## src/rtl/inst_decode_pipe.sv

```systemverilog
// Decode stage with integrated 32-entry register file, valid/ready handshake on both sides,
// write-back bypass into operand reads, flush, and a registered decode packet.
module inst_decode_pipe #(
    parameter int XLEN   = 64,
    parameter bit BYPASS = 1'b1
) (
    input  logic            CLK,
    input  logic            reset,
    input  logic            in_valid,
    output logic            in_ready,
    input  logic [31:0]     inst,
    input  logic [XLEN-1:0] pc,
    input  logic            flush,
    input  logic            wb_en,
    input  logic [4:0]      wb_rd,
    input  logic [XLEN-1:0] wb_value,
    output logic            out_valid,
    input  logic            out_ready,
    output logic [4:0]      rd,
    output logic [4:0]      rs1,
    output logic [4:0]      rs2,
    output logic [2:0]      funct3,
    output logic [6:0]      funct7,
    output logic [XLEN-1:0] imm,
    output logic [XLEN-1:0] op1,
    output logic [XLEN-1:0] op2,
    output logic [XLEN-1:0] store_data,
    output logic            write_back,
    output logic            mem_acc,
    output logic            load_flag,
    output logic            store_flag,
    output logic            illegal
);

    localparam logic [6:0] OPC_OP     = 7'b0110011;
    localparam logic [6:0] OPC_OP_IMM = 7'b0010011;
    localparam logic [6:0] OPC_LOAD   = 7'b0000011;
    localparam logic [6:0] OPC_STORE  = 7'b0100011;
    localparam logic [6:0] OPC_LUI    = 7'b0110111;
    localparam logic [6:0] OPC_AUIPC  = 7'b0010111;

    typedef struct packed {
        logic [4:0]      rd;
        logic [4:0]      rs1;
        logic [4:0]      rs2;
        logic [2:0]      funct3;
        logic [6:0]      funct7;
        logic [XLEN-1:0] imm;
        logic [XLEN-1:0] op1;
        logic [XLEN-1:0] op2;
        logic [XLEN-1:0] store_data;
        logic            write_back;
        logic            mem_acc;
        logic            load_flag;
        logic            store_flag;
        logic            illegal;
    } pkt_t;

    logic [XLEN-1:0] regs_reg [32];
    pkt_t            pkt_reg;
    pkt_t            pkt_next;
    logic            valid_reg;
    logic            load;
    logic [XLEN-1:0] rs1_val;
    logic [XLEN-1:0] rs2_val;
    logic [XLEN-1:0] imm_i;
    logic [XLEN-1:0] imm_s;
    logic [XLEN-1:0] imm_u;
    logic [4:0]      rd_f;
    logic [4:0]      rs1_f;
    logic [4:0]      rs2_f;

    assign rd_f  = inst[11:7];
    assign rs1_f = inst[19:15];
    assign rs2_f = inst[24:20];
    assign imm_i = XLEN'($signed(inst[31:20]));
    assign imm_s = XLEN'($signed({inst[31:25], inst[11:7]}));
    assign imm_u = XLEN'($signed({inst[31:12], 12'b0}));

    assign in_ready = !valid_reg || out_ready;
    assign load     = in_valid && in_ready && !flush;

    // Entry 0 is reset to zero and never written, so x0 reads as zero without a special case.
    always_ff @(posedge CLK or negedge reset) begin
        if (!reset) begin
            for (int i = 0; i < 32; i++) begin
                regs_reg[i] <= '0;
            end
        end else if (wb_en && (wb_rd != 5'd0)) begin
            regs_reg[wb_rd] <= wb_value;
        end
    end

    always_comb begin
        rs1_val = regs_reg[rs1_f];
        rs2_val = regs_reg[rs2_f];
        if (BYPASS && wb_en && (wb_rd != 5'd0) && (wb_rd == rs1_f)) begin
            rs1_val = wb_value;
        end
        if (BYPASS && wb_en && (wb_rd != 5'd0) && (wb_rd == rs2_f)) begin
            rs2_val = wb_value;
        end
    end

    // Fields an opcode does not use stay at zero so no stale value leaks into the packet.
    always_comb begin
        pkt_next = '0;
        case (inst[6:0])
            OPC_OP: begin
                pkt_next.rd         = rd_f;
                pkt_next.rs1        = rs1_f;
                pkt_next.rs2        = rs2_f;
                pkt_next.funct3     = inst[14:12];
                pkt_next.funct7     = inst[31:25];
                pkt_next.op1        = rs1_val;
                pkt_next.op2        = rs2_val;
                pkt_next.write_back = 1'b1;
            end
            OPC_OP_IMM: begin
                pkt_next.rd         = rd_f;
                pkt_next.rs1        = rs1_f;
                pkt_next.funct3     = inst[14:12];
                pkt_next.funct7     = inst[31:25];
                pkt_next.imm        = imm_i;
                pkt_next.op1        = rs1_val;
                pkt_next.op2        = imm_i;
                pkt_next.write_back = 1'b1;
            end
            OPC_LOAD: begin
                pkt_next.rd         = rd_f;
                pkt_next.rs1        = rs1_f;
                pkt_next.funct3     = inst[14:12];
                pkt_next.imm        = imm_i;
                pkt_next.op1        = rs1_val;
                pkt_next.op2        = imm_i;
                pkt_next.mem_acc    = 1'b1;
                pkt_next.load_flag  = 1'b1;
                pkt_next.write_back = 1'b1;
            end
            OPC_STORE: begin
                pkt_next.rs1        = rs1_f;
                pkt_next.rs2        = rs2_f;
                pkt_next.funct3     = inst[14:12];
                pkt_next.imm        = imm_s;
                pkt_next.op1        = rs1_val;
                pkt_next.op2        = imm_s;
                pkt_next.store_data = rs2_val;
                pkt_next.mem_acc    = 1'b1;
                pkt_next.store_flag = 1'b1;
            end
            OPC_LUI: begin
                pkt_next.rd         = rd_f;
                pkt_next.imm        = imm_u;
                pkt_next.op2        = imm_u;
                pkt_next.write_back = 1'b1;
            end
            OPC_AUIPC: begin
                pkt_next.rd         = rd_f;
                pkt_next.imm        = imm_u;
                pkt_next.op1        = pc;
                pkt_next.op2        = imm_u;
                pkt_next.write_back = 1'b1;
            end
            default: begin
                pkt_next.illegal    = 1'b1;
            end
        endcase
    end

    // Flush beats both a new load and a plain consume.
    always_ff @(posedge CLK or negedge reset) begin
        if (!reset) begin
            valid_reg <= 1'b0;
            pkt_reg   <= '0;
        end else begin
            if (flush) begin
                valid_reg <= 1'b0;
            end else if (load) begin
                valid_reg <= 1'b1;
            end else if (out_ready) begin
                valid_reg <= 1'b0;
            end
            if (load) begin
                pkt_reg <= pkt_next;
            end
        end
    end

    assign out_valid  = valid_reg;
    assign rd         = pkt_reg.rd;
    assign rs1        = pkt_reg.rs1;
    assign rs2        = pkt_reg.rs2;
    assign funct3     = pkt_reg.funct3;
    assign funct7     = pkt_reg.funct7;
    assign imm        = pkt_reg.imm;
    assign op1        = pkt_reg.op1;
    assign op2        = pkt_reg.op2;
    assign store_data = pkt_reg.store_data;
    assign write_back = pkt_reg.write_back;
    assign mem_acc    = pkt_reg.mem_acc;
    assign load_flag  = pkt_reg.load_flag;
    assign store_flag = pkt_reg.store_flag;
    assign illegal    = pkt_reg.illegal;

endmodule
```

## config.mk

```make
export PLATFORM = ihp-sg13g2
export DESIGN_NAME = inst_decode_pipe
export DESIGN_NICKNAME = d
export VERILOG_FILES = /design/src/rtl/inst_decode_pipe.sv
export SDC_FILE = /design/constraint.sdc
export NUM_CORES = 2
export LEC_CHECK = 0
export BUFFER_PORTS_ARGS = -buffer_cell sg13g2_buf_4
export CAP_MARGIN = 20
export CELL_PAD_IN_SITES_DETAIL_PLACEMENT = 1
export CELL_PAD_IN_SITES_GLOBAL_PLACEMENT = 1
export CORE_MARGIN = 20
export CORE_UTILIZATION = 58
export CTS_CLUSTER_DIAMETER = 100
export DETAILED_ROUTE_END_ITERATION = 16
export PLACE_DENSITY_LB_ADDON = 0.1
export REMOVE_ABC_BUFFERS = 1
export SYNTH_ARGS = -nofsm -noshare
export SYNTH_HDL_FRONTEND = slang
export SYNTH_SLANG_ARGS = --single-unit
export TNS_END_PERCENT = 5
```

## constraint.sdc

```tcl
create_clock -name CLK -period 2.26 [get_ports CLK]
set_input_delay 0.113 -clock CLK [delete_from_list [all_inputs] [get_ports CLK]]
set_output_delay 0.113 -clock CLK [all_outputs]
set_load 0.01 [all_outputs]
```

==> insert_results.sql <==
INSERT INTO impl_metrics (metric_group, metric, value, unit) VALUES
('floorplan', 'taps', '0', ''),
('synthesis', 'syn-cell-area', '217000', 'µm²'),
('worst_setup_path', 'worstReg2RegStart', 'out_valid', ''),
('timing', 'relSlewSlack', '0.529', ''),
('synthesis', 'cell_types_with_the_largest_area_share_after_synthesis', 'dfrbpq_1, mux2_1, mux4_1', ''),
('pwr', 'vdd_ir_drop_max', '13400', 'µV'),
('worst_setup_path', 'crit_path_end_kind', 'register', ''),
('timing', 'setup_viol', '0', ''),
('floorplan', 'num_rows', '161', ''),
('worst_setup_path', 'path_delay_family', 'buffers and inverters', ''),
('synthesis', 'synth_common_cells', 'mux2_1, dfrbpq_1, mux4_1', ''),
('run_status', 'violations', 'max-fanout violations', ''),
('synthesis', 'ys_warn_count', '1', ''),
('floorplan', 'floorplan.io_pins', '459', ''),
('worst_setup_path', 'slowest_stage', 'a221oi_1', ''),
('route', 'detailedRoute.firstPassIterationCount', '5', ''),
('cells_and_area', 'design_area', '250000', 'µm²'),
('route', 'vias', '86300', ''),
('job', 'max-cap-violations', '0', ''),
('worst_setup_path', 'critical_path_required', '2.59', 'ns'),
('route', 'postRouteAntennaNets', '0', ''),
('synthesis', 'post_synthesis_mux_area_share', '0.357', ''),
('run_status', 'status', 'finished with violations', ''),
('pwr', 'combPwrFrac', '0.124', ''),
('synthesis', 'synth_top_area_share', '0.505', ''),
('clocking', 'worst_skew_pair.late_latency', '0.48', 'ns'),
('synthesis', 'synthMostInstantiatedCell', 'mux2_1', ''),
('synthesis', 'post_synth_inst_count', '8389', ''),
('worst_setup_path', 'timing.critical_path.arrival', '2.56', 'ns'),
('placement', 'number_of_buffer_cells_added_on_primary_ports', '458', ''),
('placement', 'place_inst', '9745', ''),
('cells_and_area', 'antenna-diode-count', '0', ''),
('global_route', 'initial_antenna_violation_count', '6', ''),
('worst_setup_path', 'setup.worst_path.start_class', 'register', ''),
('synthesis', 'postSynthRegisterBits', '2239', ''),
('timing', 'total_negative_setup_slacks', '0', 'ns'),
('synthesis', 'synth-main-ff-cell', 'dfrbpq_1', ''),
('worst_setup_path', 'cell_breakdown_of_the_critical_path', 'nand2b_1 -> and2_1 -> buf_8 -> nand2_1 -> buf_1 -> buf_1 -> nor2_2 -> buf_8 -> buf_1 -> a221oi_1 -> nand2_1', ''),
('timing', 'setup_repair_after_global_routing_missed_its_margin', 'true', ''),
('route', 'drt_wl_total', '624', 'mm'),
('timing', 'setup_ws_final', '0.0365', 'ns'),
('worst_setup_path', 'max_stage_delay', '0.43', 'ns'),
('floorplan', 'core_region_area', '372000', 'µm²'),
('global_route', 'grt_util_all_layers', '0.182', ''),
('clocking', 'ctsRootBufferMaster', 'buf_16', ''),
('cells_and_area', 'number_of_non_filler_instances_in_the_completed_layout', '10300', ''),
('worst_setup_path', 'crit_fanout', '8', ''),
('floorplan', 'dieArea', '425000', 'µm²'),
('synthesis', 'yosysTopAreaCell', 'dfrbpq_1', ''),
('route', 'vias_per_cell', '8.37', ''),
('worst_setup_path', 'crit_top_cell', 'buf_1', ''),
('placement', 'gp_routability_congestion', '0.549', ''),
('global_route', 'grt_pass1_vias', '88500', ''),
('floorplan', 'die_w', '652', 'µm'),
('timing', 'timing_worst_slew_pin_value', '1.18', 'ns'),
('synthesis', 'synth_xor_xnor_area_share', '0.000602', ''),
('pwr', 'finalPower', '121000', 'µW'),
('cells_and_area', 'largest_reg_flops', '1984', ''),
('floorplan', 'initial_util', '0.583', ''),
('pwr', 'net-switching-power', '23100', 'µW'),
('timing', 'final.setup_skew', '0.0140', 'ns'),
('global_route', 'grt.overflow.total', '0', ''),
('timing', 'drv_fanout', '1', ''),
('clocking', 'ctsLongestPathBuffers', '4', ''),
('synthesis', 'synth_simple_gate_area_frac', '0.0282', ''),
('timing', 'max_freq', '450', 'MHz'),
('placement', 'detailedPlace.worstSlack', '-0.164', 'ns'),
('timing', 'final_period_minus_worst_setup_slack', '2.22', 'ns'),
('placement', 'place_hpwl', '464', 'mm'),
('cells_and_area', 'fillerInstances', '18400', ''),
('clocking', 'clock_tree_from_tritoncts', 'built', '');
[routing by layer]
layer | global-route usage | vias up | routed length [µm]
Metal5 | 0.00219 | - | 2390
Metal4 | 0.0132 | 88 | 29300
Metal3 | 0.304 | 3054 | 289000
Metal2 | 0.419 | 44600 | 303000
Metal1 | - | 38500 | -
[power by group through the flow]
stage | sequential [µW] | clock [µW] | combinational [µW]
3_3_place_gp | 66500 | 0 | 14000
4_1_cts | 66500 | 38600 | 14700
5_1_grt | 67200 | 40000 | 15800
6_report | 66700 | 39000 | 15000
2_1_floorplan | 65400 | 0 | 9510
3_5_place_dp | 66800 | 0 | 14400
[placed cells by master, fill, tap and decap left out, drive strengths merged, types with 139 or more instances in the layout]
| master | n |
|---|---|
| dfrbpq | 2239 |
| mux4 | 947 |
| o21ai | 264 |
| a22oi | 364 |
| mux2 | 2278 |
| buf | 2812 |
| a221oi | 162 |
| dlygate4sd3 | 160 |
| inv | 139 |
| and2 | 142 |
| nand2 | 229 |
[per-stage QoR]
| stage | hold WS, ns | util |
|---|---|---|
| global placement | 0.247 | 0.616 |
| finish | 0.148 | 0.672 |
| CTS | 0.0108 | 0.672 |
| global route | 0.0140 | 0.672 |
| detailed placement | 0.245 | 0.616 |
| floorplan | 0.166 | - |
[logic make-up after synthesis]
family,count (synthesis)
compound gates,1023
xor+xnor,9
buf+inv,1191
flops,2239
mux,3225
simple gates,702
[repair_timing]
action	4_1_cts	5_1_grt
setup endpoints to repair	11	27
endpoints found under the hold margin	1032	0
hold buffers	160	0
setup buffers	0	2
gates resized for setup	2	2
pin swaps	0	1
[worst paths after layout]
check | endpoint | cells after the start
worst max-delay path | op1[10] | 11
worst min-delay path | op1[52] | 3
worst max register to register | op1[10] | 11
worst min register to register | rs1[3] | 2
max in group asynchronous | regs_reg[298] | 6
min in group asynchronous | regs_reg[33] | 3
[layout make-up]
class | count | area, µm² | share of cell area
timing repair buffer | 2571 | 26600 | 0.106
inverter | 138 | 753 | 0.00301
clock buffer | 401 | 18200 | 0.0727
clock inverter | 1 | 5.44 | 0.0000218
sequential | 2239 | 110000 | 0.438
multi-input combinational | 4959 | 94900 | 0.379
[worst register-to-register path, delay by kind of cell (launching register included)]
kind / cells / stage delay (ns)
flip-flops: 1 / 0.18
buffers and inverters: 5 / 0.75
AND/OR/NAND/NOR: 5 / 0.71
AO/OA/AOI/OAI: 1 / 0.43
No activity file was read; power rests on OpenSTA's default activity.
